This design was run with modified .lib files in place of the original ASAP7 PDK's. Gate delays, capacitances and power were changed (see the excerpt below), so these are not the results of the original ASAP7. The PDK's .lef, .gds and wire RC files are unchanged.

## src/rtl/key_ctrl_pkg.sv

```systemverilog
// Shared types and constants for the key-load controller.
package key_ctrl_pkg;

   localparam int unsigned BYTE_W          = 8;
   localparam int unsigned KEY_W           = 16;
   localparam int unsigned CNT_W           = 8;
   localparam int unsigned TIMEOUT_DEFAULT = 15;

   typedef enum logic [1:0] {
      ST_IDLE   = 2'd0,
      ST_RX_HI  = 2'd1,
      ST_RX_LO  = 2'd2,
      ST_COMMIT = 2'd3
   } state_t;

   typedef enum logic {
      REQ_A = 1'b0,
      REQ_B = 1'b1
   } req_id_t;

   typedef struct packed {
      logic [BYTE_W-1:0] hi;
      logic [BYTE_W-1:0] lo;
   } key_stage_t;

endpackage

```

## src/rtl/key_rr_arbiter.sv

```systemverilog
// Two-way round-robin arbiter; priority moves past the winner on advance.
module key_rr_arbiter
   import key_ctrl_pkg::*;
(
   input  logic       clk,
   input  logic       reset,
   input  logic [1:0] req,
   input  logic       advance,
   output req_id_t    grant
);

   req_id_t prio;

   always_comb begin
      grant = REQ_A;
      if (req[0] && req[1]) grant = prio;
      else if (req[1])      grant = REQ_B;
   end

   always_ff @(posedge clk or posedge reset) begin
      if (reset) begin
         prio <= REQ_A;
      end else if (advance) begin
         prio <= (grant == REQ_A) ? REQ_B : REQ_A;
      end
   end

endmodule

```

## src/rtl/key_load_ctrl.sv

```systemverilog
// Arbitrates two byte-serial key sources and commits 16-bit keys to the key register.
module key_load_ctrl
   import key_ctrl_pkg::*;
#(
   parameter int unsigned TIMEOUT = TIMEOUT_DEFAULT
) (
   input  logic              clk,
   input  logic              reset,
   input  logic              a_valid,
   input  logic [BYTE_W-1:0] a_data,
   output logic              a_ready,
   input  logic              b_valid,
   input  logic [BYTE_W-1:0] b_data,
   output logic              b_ready,
   input  logic              lock_req,
   output logic              key_load,
   output logic [KEY_W-1:0]  key_value,
   output logic              grant_b,
   output logic              busy,
   output logic              locked,
   output logic              done,
   output logic              err,
   output logic [CNT_W-1:0]  load_count
);

   state_t            state;
   key_stage_t        stage;
   logic [CNT_W-1:0]  tmo_cnt;
   req_id_t           arb_grant;
   logic              start_c;
   logic              hs_c;
   logic              tmo_hit_c;
   logic [BYTE_W-1:0] hs_byte_c;

   assign start_c   = (state == ST_IDLE) && !locked && (a_valid || b_valid);
   assign hs_c      = grant_b ? (b_valid && b_ready) : (a_valid && a_ready);
   assign hs_byte_c = grant_b ? b_data : a_data;
   assign tmo_hit_c = (tmo_cnt + CNT_W'(1)) == CNT_W'(TIMEOUT);

   // Priority is only consulted in IDLE, so moving it as the grant is taken
   // is indistinguishable from moving it when the transfer ends.
   key_rr_arbiter u_arb (
      .clk     (clk),
      .reset   (reset),
      .req     ({b_valid, a_valid}),
      .advance (start_c),
      .grant   (arb_grant)
   );

   always_ff @(posedge clk or posedge reset) begin
      if (reset) begin
         state      <= ST_IDLE;
         stage      <= '0;
         tmo_cnt    <= '0;
         key_value  <= '0;
         load_count <= '0;
         locked     <= 1'b0;
         grant_b    <= 1'b0;
         busy       <= 1'b0;
         a_ready    <= 1'b0;
         b_ready    <= 1'b0;
         key_load   <= 1'b0;
         done       <= 1'b0;
         err        <= 1'b0;
      end else begin
         key_load <= 1'b0;
         done     <= 1'b0;
         err      <= 1'b0;
         if (lock_req) locked <= 1'b1;

         case (state)
            ST_IDLE: begin
               if (start_c) begin
                  state   <= ST_RX_HI;
                  busy    <= 1'b1;
                  grant_b <= (arb_grant == REQ_B);
                  a_ready <= (arb_grant == REQ_A);
                  b_ready <= (arb_grant == REQ_B);
                  tmo_cnt <= '0;
               end
            end

            ST_RX_HI, ST_RX_LO: begin
               if (hs_c) begin
                  tmo_cnt <= '0;
                  if (state == ST_RX_HI) begin
                     stage.hi <= hs_byte_c;
                     state    <= ST_RX_LO;
                  end else begin
                     stage.lo  <= hs_byte_c;
                     key_value <= {stage.hi, hs_byte_c};
                     key_load  <= 1'b1;
                     done      <= 1'b1;
                     a_ready   <= 1'b0;
                     b_ready   <= 1'b0;
                     state     <= ST_COMMIT;
                  end
               end else if (tmo_hit_c) begin
                  // Abort: drop the partial key, key_value is left untouched.
                  state   <= ST_IDLE;
                  busy    <= 1'b0;
                  err     <= 1'b1;
                  a_ready <= 1'b0;
                  b_ready <= 1'b0;
                  stage   <= '0;
                  tmo_cnt <= '0;
               end else begin
                  tmo_cnt <= tmo_cnt + CNT_W'(1);
               end
            end

            ST_COMMIT: begin
               state <= ST_IDLE;
               busy  <= 1'b0;
               if (load_count != '1) load_count <= load_count + CNT_W'(1);
            end

            default: begin
               state <= ST_IDLE;
               busy  <= 1'b0;
            end
         endcase
      end
   end

endmodule

```

## config.mk

```make
export PLATFORM = asap7
export DESIGN_NAME = key_load_ctrl
export DESIGN_NICKNAME = d
export VERILOG_FILES = /design/src/rtl/key_ctrl_pkg.sv /design/src/rtl/key_rr_arbiter.sv /design/src/rtl/key_load_ctrl.sv
export SDC_FILE = /design/constraint.sdc
export NUM_CORES = 1
export LEC_CHECK = 0
export BC_NLDM_LIB_FILES = /design/modified/asap7sc7p5t_AO_RVT_FF_nldm_211120.lib /design/modified/asap7sc7p5t_INVBUF_RVT_FF_nldm_220122.lib /design/modified/asap7sc7p5t_OA_RVT_FF_nldm_211120.lib /design/modified/asap7sc7p5t_SIMPLE_RVT_FF_nldm_211120.lib /design/modified/asap7sc7p5t_SEQ_RVT_FF_nldm_220123.lib
export BUFFER_PORTS_ARGS = -buffer_cell BUFx2_ASAP7_75t_R
export CAP_MARGIN = 20
export CELL_PAD_IN_SITES_DETAIL_PLACEMENT = 2
export CELL_PAD_IN_SITES_GLOBAL_PLACEMENT = 2
export CORE_ASPECT_RATIO = 0.75
export CORE_MARGIN = 1
export CORE_UTILIZATION = 41
export CORNER = BC
export DETAILED_ROUTE_END_ITERATION = 6
export HOLD_SLACK_MARGIN = 12.0
export PLACE_DENSITY = 0.95
export SETUP_SLACK_MARGIN = 40.0
export SLEW_MARGIN = 20
export SYNTH_ARGS = -nofsm -noshare
export SYNTH_HDL_FRONTEND = slang
export SYNTH_SLANG_ARGS = --single-unit
```

## constraint.sdc

```tcl
# times in ps, capacitances in fF
create_clock -name clk -period 590 [get_ports clk]
set_input_delay 118 -clock clk [delete_from_list [all_inputs] [get_ports clk]]
set_output_delay 118 -clock clk [all_outputs]
set_load 1 [all_outputs]
```

## asap7_excerpts/config.mk

```make
# Some lines of asap7/config.mk
# The design's config.mk overrides what is set with ?=.
export DONT_USE_CELLS          = *x1p*_ASAP7* *xp*_ASAP7*
export DONT_USE_CELLS          += SDF* ICG*
export IO_PLACER_H             ?= M4
export IO_PLACER_V             ?= M5
export MIN_ROUTING_LAYER       ?= M2
export MIN_CLK_ROUTING_LAYER   ?= M4
export MAX_ROUTING_LAYER       ?= M7
```

## asap7_excerpts/tech.lef

```lef
# Some lines of asap7/lef/asap7_tech_1x_201209.lef
LAYER M2
  TYPE ROUTING ;
  DIRECTION HORIZONTAL ;
  WIDTH 0.018 ;
  PITCH 0.045 0.036 ;
END M2
LAYER M3
  TYPE ROUTING ;
  DIRECTION VERTICAL ;
  PITCH 0.036 ;
  WIDTH 0.018 ;
END M3
LAYER M4
  TYPE ROUTING ;
  DIRECTION HORIZONTAL ;
  PITCH 0.048 ;
  WIDTH 0.024 ;
END M4
LAYER M5
  TYPE ROUTING ;
  DIRECTION VERTICAL ;
  PITCH 0.048 ;
  WIDTH 0.024 ;
END M5
LAYER M6
  TYPE ROUTING ;
  DIRECTION HORIZONTAL ;
  PITCH 0.064 ;
  WIDTH 0.032 ;
END M6
LAYER M7
  TYPE ROUTING ;
  DIRECTION VERTICAL ;
  PITCH 0.064 ;
  WIDTH 0.032 ;
  TYPE ROUTING ;
  DIRECTION VERTICAL ;
END M7
# Some lines of asap7/lef/asap7sc7p5t_28_R_1x_220121a.lef
SITE asap7sc7p5t
  CLASS CORE ;
  SIZE 0.054 BY 0.270 ;
END asap7sc7p5t
```

## asap7_excerpts/setRC.tcl

```tcl
# Some lines of asap7/setRC.tcl
# kohm/um and fF/um, for estimates until the routed wires are extracted.
set_layer_rc -layer M2 -resistance 4.62311E-02 -capacitance 1.84542E-01
set_layer_rc -layer M3 -resistance 3.63251E-02 -capacitance 1.53955E-01
set_layer_rc -layer M4 -resistance 2.03083E-02 -capacitance 1.89434E-01
set_layer_rc -layer M5 -resistance 1.93005E-02 -capacitance 1.71593E-01
set_layer_rc -layer M6 -resistance 1.18619E-02 -capacitance 1.76146E-01
set_layer_rc -layer M7 -resistance 1.25311E-02 -capacitance 1.47030E-01
set_wire_rc -signal -resistance 3.23151E-02 -capacitance 1.73323E-01
set_wire_rc -clock -resistance 5.13971E-02 -capacitance 1.44549E-01
```

## asap7_excerpts/modified/cells.lib

```liberty
/* modified .lib: these are not the original PDK's values */
/* An excerpt, not the whole library; the values are the modified ones that the flow read. Cells:
   for some kinds of gate, the type with the most total area after synthesis of the first run. Some
   cells of the worst setup path after layout of the first run are included. Delay tables are given
   for some arcs of that path, cut to the rows and columns near its slews and loads. Further tables
   are examples, with their first few index points only. All files have the units and conditions of
   the first. Other cells, attributes and tables are omitted. */
/* /design/modified/asap7sc7p5t_AO_RVT_FF_nldm_211120.lib (modified) */
library (asap7sc7p5t_AO_RVT_FF_nldm_211120) {
  delay_model : table_lookup;
  capacitive_load_unit (1,ff);
  leakage_power_unit : "1pW";
  time_unit : "1ps";
  voltage_unit : "1V";
  nom_voltage : 0.77;
  lu_table_template (delay_template_7x7_x1) {
    variable_1 : input_net_transition;
    variable_2 : total_output_net_capacitance;
  }
  power_lut_template (power_template_7x7_x1) {
    variable_1 : input_transition_time;
    variable_2 : total_output_net_capacitance;
  }
  cell (AO21x1_ASAP7_75t_R) {
    area : 0.08748;
    leakage_power () {
      value : 49.2091;
    }
    pin (Y) {
      direction : output;
      function : "(A1 * A2) + (B)";
      timing () {
        related_pin : "A1";
        timing_sense : positive_unate;
        timing_type : combinational;
        cell_rise (delay_template_7x7_x1) {
          index_1 ("5, 10");
          index_2 ("0.72, 1.44");
          values ( \
            "8.61385, 10.2029", \
            "9.22719, 10.8188" \
          );
        }
      }
      internal_power () {
        related_pin : "B";
        when : "(!A1 * !A2)";
        rise_power (power_template_7x7_x1) {
          index_1 ("5, 10, 20");
          index_2 ("0.72, 1.44");
          values ( \
            "0.178125, 0.186505", \
            "0.169572, 0.176468", \
            "0.164564, 0.170815" \
          );
        }
      }
    }
    pin (A1) {
      direction : input;
      capacitance : 0.632408;
      rise_capacitance : 0.632408;
      fall_capacitance : 0.623829;
    }
    pin (A2) {
      direction : input;
      capacitance : 0.646856;
      rise_capacitance : 0.646856;
      fall_capacitance : 0.646681;
    }
    pin (B) {
      direction : input;
      capacitance : 0.647152;
      rise_capacitance : 0.639354;
      fall_capacitance : 0.647152;
    }
  }
}
/* /design/modified/asap7sc7p5t_INVBUF_RVT_FF_nldm_220122.lib (modified) */
library (asap7sc7p5t_INVBUF_RVT_FF_nldm_211120) {
  lu_table_template (delay_template_7x7_x1) {
    variable_1 : input_net_transition;
    variable_2 : total_output_net_capacitance;
  }
  power_lut_template (power_template_7x7_x1) {
    variable_1 : input_transition_time;
    variable_2 : total_output_net_capacitance;
  }
  cell (BUFx2_ASAP7_75t_R) {
    area : 0.0729;
    leakage_power () {
      value : 66.1037;
    }
    pin (Y) {
      direction : output;
      function : "A";
      timing () {
        related_pin : "A";
        timing_sense : positive_unate;
        timing_type : combinational;
        cell_rise (delay_template_7x7_x1) {
          index_1 ("40, 80, 160");
          index_2 ("1.44, 2.88, 5.76");
          values ( \
            "17.0705, 19.0109, 22.3784", \
            "20.9952, 23.0432, 26.4894", \
            "25.9717, 28.2064, 31.8219" \
          );
        }
      }
    }
    pin (A) {
      direction : input;
      capacitance : 0.698221;
      rise_capacitance : 0.698221;
      fall_capacitance : 0.697814;
    }
  }
  cell (INVx1_ASAP7_75t_R) {
    area : 0.04374;
    leakage_power () {
      value : 12.068;
    }
    pin (Y) {
      direction : output;
      function : "!A";
      timing () {
        related_pin : "A";
        timing_sense : negative_unate;
        timing_type : combinational;
        cell_rise (delay_template_7x7_x1) {
          index_1 ("40, 80");
          index_2 ("5.76, 11.52");
          values ( \
            "31.2208, 46.7983", \
            "42.0274, 60.8874" \
          );
        }
      }
      internal_power () {
        related_pin : "A";
        rise_power (power_template_7x7_x1) {
          index_1 ("5, 10");
          index_2 ("0.72, 1.44");
          values ( \
            "0.210754, 0.217057", \
            "0.20292, 0.206713" \
          );
        }
      }
    }
    pin (A) {
      direction : input;
      capacitance : 0.69739;
      rise_capacitance : 0.697352;
      fall_capacitance : 0.69739;
    }
  }
}
/* /design/modified/asap7sc7p5t_OA_RVT_FF_nldm_211120.lib (modified) */
library (asap7sc7p5t_OA_RVT_FF_nldm_211120) {
  lu_table_template (delay_template_7x7_x1) {
    variable_1 : input_net_transition;
    variable_2 : total_output_net_capacitance;
  }
  cell (OA21x2_ASAP7_75t_R) {
    area : 0.10206;
    leakage_power () {
      value : 68.6679;
    }
    pin (Y) {
      direction : output;
      function : "(A1 * B) + (A2 * B)";
      timing () {
        related_pin : "A1";
        timing_sense : positive_unate;
        timing_type : combinational;
        cell_rise (delay_template_7x7_x1) {
          index_1 ("5, 10");
          index_2 ("1.44, 2.88");
          values ( \
            "18.3049, 21.2666", \
            "20.0153, 22.9777" \
          );
        }
      }
    }
    pin (A1) {
      direction : input;
      capacitance : 0.803864;
      rise_capacitance : 0.793156;
      fall_capacitance : 0.803864;
    }
    pin (A2) {
      direction : input;
      capacitance : 0.843037;
      rise_capacitance : 0.843037;
      fall_capacitance : 0.842947;
    }
    pin (B) {
      direction : input;
      capacitance : 0.827217;
      rise_capacitance : 0.827217;
      fall_capacitance : 0.818028;
    }
  }
}
/* /design/modified/asap7sc7p5t_SIMPLE_RVT_FF_nldm_211120.lib (modified) */
library (asap7sc7p5t_SIMPLE_RVT_FF_nldm_250407) {
  lu_table_template (delay_template_7x7) {
    variable_1 : input_net_transition;
    variable_2 : total_output_net_capacitance;
  }
  cell (AND2x2_ASAP7_75t_R) {
    area : 0.08748;
    cell_leakage_power : 66.7143;
    leakage_power () {
      value : 66.7143;
    }
    pin (Y) {
      direction : output;
      function : "(A * B)";
      timing () {
        related_pin : "A";
        timing_sense : positive_unate;
        timing_type : combinational;
        cell_rise (delay_template_7x7) {
          index_1 ("5, 10, 20");
          index_2 ("1.44, 2.88");
          values ( \
            "11.4346, 13.3926", \
            "12.1979, 14.154", \
            "13.56, 15.5264" \
          );
        }
      }
    }
    pin (A) {
      direction : input;
      capacitance : 0.565527;
      rise_capacitance : 0.565527;
      fall_capacitance : 0.554236;
    }
    pin (B) {
      direction : input;
      capacitance : 0.577011;
      rise_capacitance : 0.576139;
      fall_capacitance : 0.577011;
    }
  }
  cell (NAND2x1_ASAP7_75t_R) {
    area : 0.08748;
    cell_leakage_power : 54.7671;
    leakage_power () {
      value : 54.7671;
    }
    pin (Y) {
      direction : output;
      function : "(!A) + (!B)";
      timing () {
        related_pin : "A";
        timing_sense : negative_unate;
        timing_type : combinational;
        cell_rise (delay_template_7x7) {
          index_1 ("5, 10");
          index_2 ("0.72, 1.44, 2.88");
          values ( \
            "8.37534, 10.5378, 14.7412", \
            "10.1455, 12.3209, 16.5529" \
          );
        }
      }
    }
    pin (A) {
      direction : input;
      capacitance : 1.23004;
      rise_capacitance : 1.23004;
      fall_capacitance : 1.19165;
    }
    pin (B) {
      direction : input;
      capacitance : 1.23183;
      rise_capacitance : 1.22999;
      fall_capacitance : 1.23183;
    }
  }
  cell (NOR3x1_ASAP7_75t_R) {
    area : 0.16038;
    cell_leakage_power : 21.819;
    leakage_power () {
      value : 21.819;
    }
    pin (Y) {
      direction : output;
      function : "(!A * !B * !C)";
      timing () {
        related_pin : "A";
        timing_sense : negative_unate;
        timing_type : combinational;
        cell_rise (delay_template_7x7) {
          index_1 ("5, 10, 20");
          index_2 ("0.72, 1.44, 2.88");
          values ( \
            "7.33499, 9.59177, 13.9303", \
            "8.82472, 11.1117, 15.4625", \
            "10.7068, 13.7174, 18.7067" \
          );
        }
      }
    }
    pin (A) {
      direction : input;
      capacitance : 1.57875;
      rise_capacitance : 1.57875;
      fall_capacitance : 1.57357;
    }
    pin (B) {
      direction : input;
      capacitance : 1.53614;
      rise_capacitance : 1.48194;
      fall_capacitance : 1.53614;
    }
    pin (C) {
      direction : input;
      capacitance : 1.49292;
      rise_capacitance : 1.43283;
      fall_capacitance : 1.49292;
    }
  }
  cell (OR4x1_ASAP7_75t_R) {
    area : 0.10206;
    cell_leakage_power : 40.2912;
    leakage_power () {
      value : 40.2912;
    }
    pin (Y) {
      direction : output;
      function : "(A) + (B) + (C) + (D)";
      timing () {
        related_pin : "A";
        timing_sense : positive_unate;
        timing_type : combinational;
        cell_rise (delay_template_7x7) {
          index_1 ("5, 10");
          index_2 ("0.72, 1.44");
          values ( \
            "10.0691, 12.1481", \
            "11.5078, 13.5893" \
          );
        }
      }
    }
    pin (A) {
      direction : input;
      capacitance : 0.899994;
      rise_capacitance : 0.899994;
      fall_capacitance : 0.897871;
    }
    pin (B) {
      direction : input;
      capacitance : 0.840694;
      rise_capacitance : 0.824937;
      fall_capacitance : 0.840694;
    }
    pin (C) {
      direction : input;
      capacitance : 0.838898;
      rise_capacitance : 0.821542;
      fall_capacitance : 0.838898;
    }
    pin (D) {
      direction : input;
      capacitance : 0.863707;
      rise_capacitance : 0.844838;
      fall_capacitance : 0.863707;
    }
  }
  cell (TIEHIx1_ASAP7_75t_R) {
    area : 0.04374;
    cell_leakage_power : 0.518908;
    leakage_power () {
      value : 0.518908;
    }
    pin (H) {
      direction : output;
      function : "1";
    }
  }
  cell (XNOR2x2_ASAP7_75t_R) {
    area : 0.16038;
    cell_leakage_power : 109.599;
    leakage_power () {
      value : 109.599;
    }
    pin (Y) {
      direction : output;
      function : "(A * B) + (!A * !B)";
      timing () {
        related_pin : "A";
        timing_sense : non_unate;
        timing_type : combinational;
        cell_rise (delay_template_7x7) {
          index_1 ("5, 10");
          index_2 ("1.44, 2.88, 5.76");
          values ( \
            "24.8824, 27.6032, 32.4882", \
            "26.2688, 28.9962, 33.8762" \
          );
        }
      }
    }
    pin (A) {
      direction : input;
      capacitance : 1.47185;
      rise_capacitance : 1.46313;
      fall_capacitance : 1.47185;
    }
    pin (B) {
      direction : input;
      capacitance : 1.3795;
      rise_capacitance : 1.3795;
      fall_capacitance : 1.24878;
    }
  }
}
/* /design/modified/asap7sc7p5t_SEQ_RVT_FF_nldm_220123.lib (modified) */
library (asap7sc7p5t_SEQ_RVT_FF_nldm_220123) {
  lu_table_template (delay_template_7x7) {
    variable_1 : input_net_transition;
    variable_2 : total_output_net_capacitance;
  }
  power_lut_template (passive_power_template_7x1) {
    variable_1 : input_transition_time;
  }
  cell (DFFASRHQNx1_ASAP7_75t_R) {
    area : 0.37908;
    leakage_power () {
      value : 150.63;
    }
    pin (QN) {
      direction : output;
      function : "IQN";
      timing () {
        related_pin : "CLK";
        timing_sense : non_unate;
        timing_type : rising_edge;
        cell_fall (delay_template_7x7) {
          index_1 ("20, 40");
          index_2 ("2.88, 5.76, 11.52");
          values ( \
            "57.231, 68.0176, 85.414", \
            "61.8651, 72.6604, 90.0675" \
          );
        }
      }
    }
    pin (CLK) {
      direction : input;
      capacitance : 0.674224;
      rise_capacitance : 0.674224;
      fall_capacitance : 0.673964;
      internal_power () {
        when : "(!D * !RESETN * !SETN * !QN)";
        rise_power (passive_power_template_7x1) {
          index_1 ("5, 10, 20");
          values ( \
            "0.56196, 0.553829, 0.545953" \
          );
        }
      }
    }
    pin (D) {
      direction : input;
      capacitance : 0.835395;
      rise_capacitance : 0.835395;
      fall_capacitance : 0.831485;
    }
    pin (RESETN) {
      direction : input;
      capacitance : 1.0759;
      rise_capacitance : 1.0759;
      fall_capacitance : 1.07241;
    }
    pin (SETN) {
      direction : input;
      capacitance : 1.56038;
      rise_capacitance : 1.55723;
      fall_capacitance : 1.56038;
    }
    ff (IQN,IQNN) {
      clear : "!SETN";
      clocked_on : "CLK";
      next_state : "!D";
      preset : "!RESETN";
    }
  }
}
```

The following results are with the modified .lib, not the original.
# Cells and area after synthesis of the first run, for the excerpt's cell types
[synth_cell_usage] cell="DFFASRHQNx1" count=50 area_um2=18.954
[synth_cell_usage] cell="AO21x1" count=29 area_um2=2.537
[synth_cell_usage] cell="INVx1" count=51 area_um2=2.231
[synth_cell_usage] cell="OA21x2" count=20 area_um2=2.041
[synth_cell_usage] cell="NOR3x1" count=12 area_um2=1.925
[synth_cell_usage] cell="AND2x2" count=14 area_um2=1.225
[synth_cell_usage] cell="BUFx2" count=10 area_um2=0.729
[synth_cell_usage] cell="NAND2x1" count=7 area_um2=0.612
[synth_cell_usage] cell="OR4x1" count=6 area_um2=0.612
[synth_cell_usage] cell="XNOR2x2" count=3 area_um2=0.481
[synth_cell_usage] cell="TIEHIx1" count=1 area_um2=0.044
[synth_cell_usage] cell="types not in the excerpt (23)" count=75 area_um2=9.258
[synth_cell_usage] cell="total" count=278 area_um2=40.649

# Slew, load and delay along the final worst setup path of the first run
# With extracted wires. A load is pins plus wire; the timer also models wire resistance, so a delay can differ from the table's value at that load.
[layout_launch] kind="reg-to-output" launch_clk_at_ps=37.7
[layout_arcs] cell="DFFASRHQNx1" arc="CLK -> QN" edge_in_out="rise -> fall" wire_delay_in_ps=0.0 input_transition_ps=21.4 fanout=11 load_fF=8.82 arc_delay_ps=76.7 t_out_ps=114.4
[layout_arcs] cell="INVx1" arc="A -> Y" edge_in_out="fall -> rise" wire_delay_in_ps=1.5 input_transition_ps=65.5 fanout=10 load_fF=8.33 arc_delay_ps=45.3 t_out_ps=161.2
[layout_arcs] cell="BUFx2" arc="A -> Y" edge_in_out="rise -> rise" wire_delay_in_ps=1.3 input_transition_ps=65.7 fanout=1 load_fF=1.15 arc_delay_ps=19.2 t_out_ps=181.7
[layout_capture] arrival_time_ps=181.8 t_required_ps=472.0 setup_slack_ps=290.2

The following results are with the modified .lib, not the original.
==> key figures, run 1 <==
Outcome
  – Outcome: finished clean

Yosys
  – Yosys reg bits: 50
  – Prevailing post-synth register cell: DFFASRHQNx1
  – Yosys Warn Count: 1
  – Syn Area/Cell: 0.146 um2
  – Async SR Flop Fraction: 1.00
  – Post-Syn Area: 40.6 um2
  – Sequential fraction of the synthesis area: 0.466
  – Library cells used by synthesis: 34
  – Mapped Cells: 278

Clocking
  – CTS Hold Buffers Added: 0
  – TritonCTS clock tree: built
  – Max clock buf depth: 2
  – Clk root buf: BUFx4
  – Post-CTS resize count: 0
  – Sink Count: 50
  – H-tree Lvls: 2
  – Worst-Skew Late Latency: 39 ps
  – Clock transition at path regs: 22 ps
  – Post-CTS setup buffers: 0
  – TritonCTS Buffers: 5

Setup path
  – Slowest library cell on the worst path: DFFASRHQNx1
  – Crit-path leading delay family: flip-flops
  – Worst Setup End Kind: output pin
  – Cells on worst reg2reg path: 4
  – CP max stage delay: 77 ps
  – Worst-path cell chain: INVx1, BUFx2
  – FF-to-FF setup slack: 350 ps
  – WP buf/inv: 2
  – R2R Path End: key_value[7]
  – Arr. time, crit path: 182 ps
  – Crit-path max FO: 11
  – Crit path kind: flip-flop to output pin
  – Worst EP required: 472 ps
  – R2R Path Start: state[1]
  – Startpoint types: flip-flop

Power and ir drop
  – VDD IR-drop max: 2550 uV
  – Leakage power: 0.0150 uW
  – Pwr Density: 13300 nW/um2

Route
  – DRC violations left: 0
  – Routed Antenna Nets: 0
  – Pre-Repair DR Iteration Count: 2
  – Drt initial violations: 69
  – DRT Wirelength: 899 um
  – Wire per inst: 2.08 um
  – Via count: 2916
  – Via density: 6.73

Flow run
  – Max_cap viols: 0

Timing
  – Max-slew violation count: 0
  – Slew headroom: 0.280
  – Worst Tran Pin Value: 230 ps
  – Final setup TNS: 0 ps
  – Tmin final: 300 ps
  – Final period util: 0.508
  – Final Setup Violations: 0
  – FMAX: 3340 MHz
  – Hold Slack: 45.9 ps
  – Unrepaired setup endpoints after global routing: no
  – Final Hold Fails: 0
  – Clock Skew: 4.01 ps

Die
  – Starting density of the core: 0.424
  – Die span in y: 10.6 um
  – Core Box Area: 95.8 um2
  – DIE AREA: 143 um2
  – Rows: 31
  – # IOs: 53
  – Chip width: 13.5 um

Hold path
  – Worst Hold Class: flip-flop to flip-flop
  – Source of the worst hold timing path: busy
  – Hold path cells: 1
  – Worst Hold Endpoint: busy

Cells and area
  – Fin nets: 391
  – Layout area overhead: 18.1%
  – Number of diodes: 0
  – Most frequent cells in the layout: BUFx2, INVx1, DFFASRHQNx1, TIEHIx1, AO21x1
  – Non-Filler Instances: 433
  – Commonest non-fill, non-tap cell in the layout: BUFx2
  – Ratio of cells with drive above 1 in the final layout: 0.307
  – Layout Utilization: 0.501

GRT
  – Gr usage total: 0.0796
  – Largest net degree at the start of global routing: 51
  – First-pass GRT wire length: 1440 um
  – Number of global-route vias before repair: 2819
  – Grt ovf: 0

Placed design
  – RePlAce Congestion: 0.540
  – DP Cell Count: 425
  – Post-detail-place hpwl: 696 um
  – I/O Buffers: 52
## per-layer routing
metal	GRT usage	routed length, um	share of wire	vias up
M1	-	-	-	1064
M2	0.190	364	0.40	1645
M3	0.157	432	0.48	174
M4	0.0210	70	0.078	33
M5	0.0218	32	0.036	0
M6	0	0	0	0
M7	0	0	0	-
## kinds of logic (layout without fill, tap and decap cells)
family | count (synthesis) | after routing | synth area share
flops | 50 | 50 | 0.466
other cells | 1 | 50 | 0.00108
buf+inv | 69 | 113 | 0.0943
xor+xnor | 5 | 5 | 0.0204
simple gates | 69 | 69 | 0.186
compound gates | 84 | 84 | 0.232
## metrics by stage
| stage | cell area [um2] | power, uW | worst slack [ps] |
|---|---|---|---|
| 2_1_floorplan | 42.8 | 523 | 353 |
| 3_3_place_gp | 46.8 | 557 | 232 |
| 3_5_place_dp | 47.3 | 568 | 317 |
| 4_1_cts | 48.0 | 642 | 290 |
| 5_1_grt | 48.0 | 658 | 282 |
| 6_report | 48.0 | 640 | 290 |
## layout make-up
cell class / instances / area [um2]
clock inverter: 3 / 0.233
sequential: 50 / 19.0
inverter: 51 / 2.25
tap: 62 / 1.81
tie: 50 / 2.19
multi-input combinational: 158 / 17.8
fill: 637 / 47.8
timing repair buffer: 54 / 4.26
clock buffer: 5 / 0.510
## sequential cells by signal (all words and copies together) (netlist names)
name,count
done,1
stage,8
grant_b,1
a_ready,1
err,1
key_value,16
locked,1
load_count,8
tmo_cnt,8
busy,1
state,2
b_ready,1
u_arb.prio,1
## worst max path at each step
stage | start | to | slack, ps | cells after the start
6_report | grant_b | grant_b | 290 | 2
4_1_cts | grant_b | grant_b | 290 | 2
5_1_grt | grant_b | grant_b | 282 | 2
3_5_place_dp | a_valid | tmo_cnt[1] | 317 | 6
2_1_floorplan | reset | a_ready | 353 | 1
3_3_place_gp | a_valid | key_value[7] | 232 | 4
## power breakdown
part | leakage (uW) | switching, uW | internal (uW)
clock | 0.000350 | 52.6 | 24.5
combinational | 0.0103 | 137 | 142
sequential | 0.00440 | 34.3 | 250
total | 0.0150 | 224 | 416
## synthesized netlist by cell type (all sizes together) (3+ instances only)
library cell	instances	area share
AND2	14	0.030
AO21	29	0.062
AO221	10	0.036
AOI21	5	0.014
BUF	18	0.039
DFFASRHQN	50	0.47
INV	51	0.055
NAND2	9	0.022
NOR2	6	0.013
NOR3	12	0.047
OA21	20	0.050
OA31	3	0.016
OAI21	10	0.029
OR2	5	0.013
OR3	6	0.013
OR4	6	0.015
OR5	6	0.018
XNOR2	5	0.020
## worst register-to-register path: cells and delay by family (launching register included)
family                 cells  stage delay, ps
buffers and inverters      1              29
AO/OA/AOI/OAI              1              38
AND/OR/NAND/NOR            2              74
flip-flops                 1              85
Power figures use the tool's default switching activity.
==> inputs of run 2 (changes only) <==
--- a/config.mk
+++ b/config.mk
@@ -5,6 +5,7 @@
 export SDC_FILE = /design/constraint.sdc
 export NUM_CORES = 1
 export LEC_CHECK = 0
+export ABC_AREA = 1
 export BC_NLDM_LIB_FILES = /design/modified/asap7sc7p5t_AO_RVT_FF_nldm_211120.lib /design/modified/asap7sc7p5t_INVBUF_RVT_FF_nldm_220122.lib /design/modified/asap7sc7p5t_OA_RVT_FF_nldm_211120.lib /design/modified/asap7sc7p5t_SIMPLE_RVT_FF_nldm_211120.lib /design/modified/asap7sc7p5t_SEQ_RVT_FF_nldm_220123.lib
 export BUFFER_PORTS_ARGS = -buffer_cell BUFx2_ASAP7_75t_R
 export CAP_MARGIN = 20
@@ -12,11 +13,11 @@
 export CELL_PAD_IN_SITES_GLOBAL_PLACEMENT = 2
 export CORE_ASPECT_RATIO = 0.75
 export CORE_MARGIN = 1
-export CORE_UTILIZATION = 41
+export CORE_UTILIZATION = 34
 export CORNER = BC
 export DETAILED_ROUTE_END_ITERATION = 6
 export HOLD_SLACK_MARGIN = 12.0
-export PLACE_DENSITY = 0.95
+export PLACE_DENSITY = 0.87
 export SETUP_SLACK_MARGIN = 40.0
 export SLEW_MARGIN = 20
 export SYNTH_ARGS = -nofsm -noshare
==> constraint.sdc (replaced) <==
# times in ps, capacitances in fF
create_clock -name clk -period 270 [get_ports clk]
set_input_delay 54 -clock clk [delete_from_list [all_inputs] [get_ports clk]]
set_output_delay 54 -clock clk [all_outputs]
set_load 1 [all_outputs]
The following results are with the modified .lib, not the original.
==> run 2 against run 1 <==
  * Wire length fell by 11%
  * Global-route usage fell by 1.7 points
  * Total power grew 46%
  * First-iteration DRC count is 2.9% higher
  * Clock skew hardly changed
  * Clock power up 130%
  * Flip-flop and latch count stayed put
  * Via count decreased by 12%
  * Final area decreased by 2.2%
  * Die area grew 11%
  * Register-to-register slack got worse by 290 ps
==> key figures, run 2 <==
Outcome
  – Outcome: finished clean

Yosys
  – Post-Syn Area: 38.3 um2
  – Yosys reg bits: 50
  – Async SR Flop Fraction: 1.00
  – Syn Area/Cell: 0.143 um2
  – Prevailing post-synth register cell: DFFASRHQNx1
  – Area contributors post-synth: DFFASRHQNx1, AO21x1, AOI21x1
  – Yosys Warn Count: 1
  – Yosys top cell by area: DFFASRHQNx1
  – Library cells used by synthesis: 28
  – Sequential fraction of the synthesis area: 0.495
  – Mapped Cells: 268
  – Commonest cells post-synth: INVx1, DFFASRHQNx1, AO21x1
  – Area share of the largest cell type after synthesis: 0.495
  – Count leader, synth: INVx1

Timing
  – Final Setup Violations: 0
  – Slew headroom: 0.622
  – Tmin final: 215 ps
  – Final setup TNS: 0 ps
  – FMAX: 4650 MHz
  – Max-slew violation count: 0
  – Final Hold Fails: 0
  – Worst Tran Pin Value: 121 ps
  – Unrepaired setup endpoints after global routing: no
  – Final period util: 0.796
  – Clock Skew: 3.99 ps

Die
  – Rows: 33
  – Chip width: 14.3 um
  – Starting density of the core: 0.352
  – Die span in y: 11.2 um
  – Core Box Area: 109 um2
  – # IOs: 53
  – DIE AREA: 159 um2

Hold path
  – Hold path cells: 2
  – Worst Hold Endpoint: locked
  – Worst Hold Class: input pin to flip-flop
  – Source of the worst hold timing path: lock_req

Setup path
  – R2R Path Start: state[0]
  – Arr. time, crit path: 239 ps
  – Crit path kind: flip-flop to flip-flop
  – WP buf/inv: 1
  – Crit-path leading delay family: flip-flops
  – Slowest library cell on the worst path: DFFASRHQNx1
  – CP max stage delay: 76 ps
  – Worst Setup End Kind: flip-flop
  – Crit-path max FO: 10
  – R2R Path End: a_ready
  – Top cell by count, worst path: NAND2x2
  – Cells on worst reg2reg path: 7
  – Worst-path cell chain: INVx3, NAND2x2, NAND2x2, NAND2x2, AO21x2, NAND2x1, AO21x2
  – FF-to-FF setup slack: 55 ps
  – Startpoint types: flip-flop
  – Worst EP required: 294 ps

Clocking
  – Sink Count: 50
  – TritonCTS clock tree: built
  – Clock transition at path regs: 21 ps
  – TritonCTS Buffers: 5
  – Max clock buf depth: 2
  – CTS Hold Buffers Added: 0
  – H-tree Lvls: 2
  – Post-CTS resize count: 0
  – Clk root buf: BUFx4
  – Post-CTS setup buffers: 0
  – Worst-Skew Late Latency: 39 ps

Placed design
  – Cell Area, Placed: 46.0 um2
  – RePlAce Congestion: 0.538
  – Post-detail-place hpwl: 657 um
  – I/O Buffers: 52
  – DP Cell Count: 432

Cells and area
  – Max FFs per register: 16
  – Final non-filler cell area: 46.9 um2
  – Seq. cell area: 19.0 um2
  – Commonest non-fill, non-tap cell in the layout: BUFx2
  – Layout Utilization: 0.432
  – Layout area overhead: 22.6%
  – Fillers: 699
  – Most frequent cells in the layout: BUFx2, INVx1, DFFASRHQNx1, TIEHIx1, AO21x1
  – Fin nets: 394
  – Footprint of the multi-input gates: 16.1 um2
  – Largest register by flop count: key_value
  – Non-Filler Instances: 440
  – Number of diodes: 0
  – Ratio of cells with drive above 1 in the final layout: 0.307

Route
  – Pre-Repair DR Iteration Count: 3
  – Drt initial violations: 71
  – Wire per inst: 1.82 um
  – DRT Wirelength: 802 um
  – Via density: 5.84
  – DRC violations left: 0
  – Routed Antenna Nets: 0
  – Via count: 2568

Power and ir drop
  – Pwr Density: 19900 nW/um2
  – VDD IR-drop max: 4970 uV
  – Power consumption: 934 uW
  – Leakage power: 0.0157 uW

Flow run
  – Max_cap viols: 0

GRT
  – Gr usage total: 0.0626
  – Number of global-route vias before repair: 2662
  – Grt ovf: 0
  – Largest net degree at the start of global routing: 29
  – First-pass GRT wire length: 1280 um
run 2: metrics by stage:
| stage | hold slack, ps | setup WS [ps] |
|---|---|---|
| 2_1_floorplan | 39.7 | 67.4 |
| 3_3_place_gp | 40.7 | 64.6 |
| 3_5_place_dp | 41.5 | 60.5 |
| 4_1_cts | 24.0 | 56.0 |
| 5_1_grt | 21.5 | 51.1 |
| 6_report | 23.9 | 55.1 |
run 2: cells by family after synthesis:
family	count (synthesis)	synth area share
AOI/OAI and AO/OA	74	0.212
xor gates and xnor gates	6	0.0251
buffers and inverters	64	0.0826
DFF	50	0.495
other	1	0.00114
and+or+nand+nor	73	0.184
run 2: worst max-delay path by stage:
stage,slack (ps),from,cells after the start,end
after global placement,65,state[0],7,b_ready
final,55,state[0],7,a_ready
after floorplan,67,state[0],8,tmo_cnt[3]
after CTS,56,state[0],7,a_ready
after detailed placement,61,state[0],7,tmo_cnt[3]
after global routing,51,state[0],7,a_ready
run 2: report_power, final:
group / internal [uW] / total [uW] / switching [uW] / leakage [uW]
logic: 141 / 307 / 166 / 0.0109
registers: 410 / 450 / 40.6 / 0.00436
clock network: 56.8 / 177 / 120 / 0.000376
total: 608 / 934 / 327 / 0.0157
run 2: layer usage:
metal	GRT usage	wire [um]
M7	0	0
M6	0	0
M5	0.0165	34
M4	0.0227	50
M3	0.126	375
M2	0.140	342
run 2: layout make-up:
cell class	instances	share of cell area
clock buffers	5	0.0109
clock inverters	3	0.00994
inverters	58	0.0568
multi-input cells	153	0.343
flip-flops and latches	50	0.404
well taps	66	0.0410
tie cells	50	0.0466
repair buffers	55	0.0876
==> inputs of run 3 (changes only) <==
--- a/config.mk
+++ b/config.mk
@@ -5,7 +5,7 @@
 export SDC_FILE = /design/constraint.sdc
 export NUM_CORES = 1
 export LEC_CHECK = 0
-export ABC_AREA = 1
+export ABC_AREA = 0
 export BC_NLDM_LIB_FILES = /design/modified/asap7sc7p5t_AO_RVT_FF_nldm_211120.lib /design/modified/asap7sc7p5t_INVBUF_RVT_FF_nldm_220122.lib /design/modified/asap7sc7p5t_OA_RVT_FF_nldm_211120.lib /design/modified/asap7sc7p5t_SIMPLE_RVT_FF_nldm_211120.lib /design/modified/asap7sc7p5t_SEQ_RVT_FF_nldm_220123.lib
 export BUFFER_PORTS_ARGS = -buffer_cell BUFx2_ASAP7_75t_R
 export CAP_MARGIN = 20
@@ -17,7 +17,7 @@
 export CORNER = BC
 export DETAILED_ROUTE_END_ITERATION = 6
 export HOLD_SLACK_MARGIN = 12.0
-export PLACE_DENSITY = 0.87
+export PLACE_DENSITY = 0.86
 export SETUP_SLACK_MARGIN = 40.0
 export SLEW_MARGIN = 20
 export SYNTH_ARGS = -nofsm -noshare
==> constraint.sdc (replaced) <==
# times in ps, capacitances in fF
create_clock -name clk -period 170 [get_ports clk]
set_input_delay 34 -clock clk [delete_from_list [all_inputs] [get_ports clk]]
set_output_delay 34 -clock clk [all_outputs]
set_load 1 [all_outputs]
The following results are with the modified .lib, not the original.
==> run 3 against run 2 <==
  * The flow now finishes with violations (setup timing)
  * Sequential power is 110% higher
  * Largest power group is now combinational cells
  * Die area is 5.2% higher
  * Critical endpoint is now tmo_cnt[2]
  * Combinational power grew to 5.4 times the previous value
==> key figures, run 3 (same netlist as run 1, synthesis figures left out) <==
GRT
  – Number of global-route vias before repair: 3569
  – Grt ovf: 0
  – First-pass GRT wire length: 2030 um
  – Gr usage total: 0.0962
  – Largest net degree at the start of global routing: 42

Setup path
  – Cells on worst reg2reg path: 4
  – FF-to-FF setup slack: -18 ps
  – Worst EP required: 195 ps
  – Startpoint types: flip-flop
  – Arr. time, crit path: 214 ps
  – Crit path kind: flip-flop to flip-flop
  – R2R Path End: tmo_cnt[2]
  – Crit-path max FO: 7
  – R2R Path Start: state[1]
  – Worst Setup End Kind: flip-flop

Clocking
  – TritonCTS clock tree: built
  – Clk root buf: BUFx4
  – Sink Count: 50
  – H-tree Lvls: 2
  – Worst-Skew Late Latency: 40 ps
  – TritonCTS Buffers: 5
  – Clock transition at path regs: 24 ps
  – Max clock buf depth: 2

Timing
  – Worst Tran Pin Value: 88.0 ps
  – Tmin final: 188 ps
  – Worst Slack Setup Final: -18.3 ps
  – Final Hold Fails: 0
  – Max-slew violation count: 0
  – FMAX: 5310 MHz
  – Final Setup Violations: 50
  – Unrepaired setup endpoints after global routing: yes
  – Slew headroom: 0.725
  – Clock Skew: 3.83 ps
  – Final period util: 1.11

Route
  – DRT Wirelength: 1600 um
  – Via count: 3792
  – Drt initial violations: 101
  – Pre-Repair DR Iteration Count: 3
  – Via density: 6.83
  – DRC violations left: 0
  – Wire per inst: 2.88 um
  – Routed Antenna Nets: 0

Placed design
  – Post-detail-place hpwl: 756 um
  – I/O Buffers: 52
  – RePlAce Congestion: 0.522
  – Cell Area, Placed: 52.1 um2

Die
  – Starting density of the core: 0.352
  – Core Box Area: 116 um2
  – # IOs: 53
  – DIE AREA: 168 um2
  – Die span in y: 11.5 um
  – Chip width: 14.6 um
  – Rows: 34

Cells and area
  – Most frequent cells in the layout: BUFx3, DFFASRHQNx1, TIEHIx1, INVx1, BUFx2
  – Fin nets: 507
  – Commonest non-fill, non-tap cell in the layout: BUFx3
  – Ratio of cells with drive above 1 in the final layout: 0.524
  – Largest register by flop count: key_value
  – Number of diodes: 0
  – Final non-filler cell area: 62.3 um2
  – Max FFs per register: 16
  – Layout area overhead: 53.2%

Outcome
  – Failing checks: setup timing
  – Outcome: complete, but fails checks

Power and ir drop
  – Reg power frac: 0.328
  – P_int: 1870 uW
  – NetSw: 1030 uW
  – Leakage power: 0.0298 uW
  – VDD IR-drop max: 9310 uV
  – Combinational share of power: 0.576
  – Clock network power share: 0.096
  – Pwr Density: 46600 nW/um2
  – Net Sw Frac: 0.356
  – Power consumption: 2900 uW

Hold path
  – Worst Hold Class: input pin to asynchronous set/reset pin

Flow run
  – Max_cap viols: 0
## run 3: worst max-delay path by stage
stage	from	endpoint	slack [ps]
6_report	state[1]	tmo_cnt[2]	-18
5_1_grt	state[1]	tmo_cnt[4]	-20
4_1_cts	state[1]	tmo_cnt[5]	-11
3_5_place_dp	state[1]	tmo_cnt[2]	-13
3_3_place_gp	state[1]	tmo_cnt[2]	-11
2_1_floorplan	load_count[4]	load_count[5]	-23
## run 3: power groups by stage
stage                     registers (uW)  logic, uW  clock network, uW
after floorplan                      937        918                  0
after global placement               941       1180                  0
after detailed placement             944       1200                  0
after CTS                            947       1530                276
after global routing                 958       1710                288
final                                953       1670                278
## run 3: layout make-up
class,count,area (um2)
tie cells,50,2.19
multi-input cells,159,19.3
flip-flops and latches,50,19.0
repair buffers,169,16.5
clock buffers,5,0.510
clock inverters,3,0.233
inverters,51,2.62
fillers,763,53.2
well taps,68,1.98
## run 3: worst max-delay path: stages, from the launching register on
cell and delay, ps:
DFFASRHQNx1 62, XNOR2x2 48, BUFx6f 17, NOR3x2 16, OA211x2 29
## run 3: layer usage
layer	wire length, um	global-route usage
M7	0	0
M6	0	0
M5	49	0.0244
M4	123	0.0188
M3	823	0.199
M2	601	0.226
## run 3: stage by stage
| stage | TNS [ps] | hold slack (ps) | util | setup slack [ps] | instances |
|---|---|---|---|---|---|
| floorplan | -112 | 37.8 | - | -23.3 | 327 |
| global placement | -79.5 | 38.6 | 0.451 | -11.3 | 477 |
| detailed placement | -94.3 | 38.3 | 0.451 | -13.2 | 477 |
| CTS | -157 | 12.3 | 0.521 | -11.0 | 535 |
| global route | -577 | 12.2 | 0.539 | -20.3 | 555 |
| finish | -489 | 12.4 | 0.539 | -18.3 | 555 |
## run 3: what timing repair did
item                                    CTS  global route
endpoints found under the hold margin    17             0
gates resized for setup                  89            10
setup buffers                            36            20
pin swaps                                29            11
cloned                                    4             0
endpoints found under the setup margin   81            81
hold buffers                             10             0
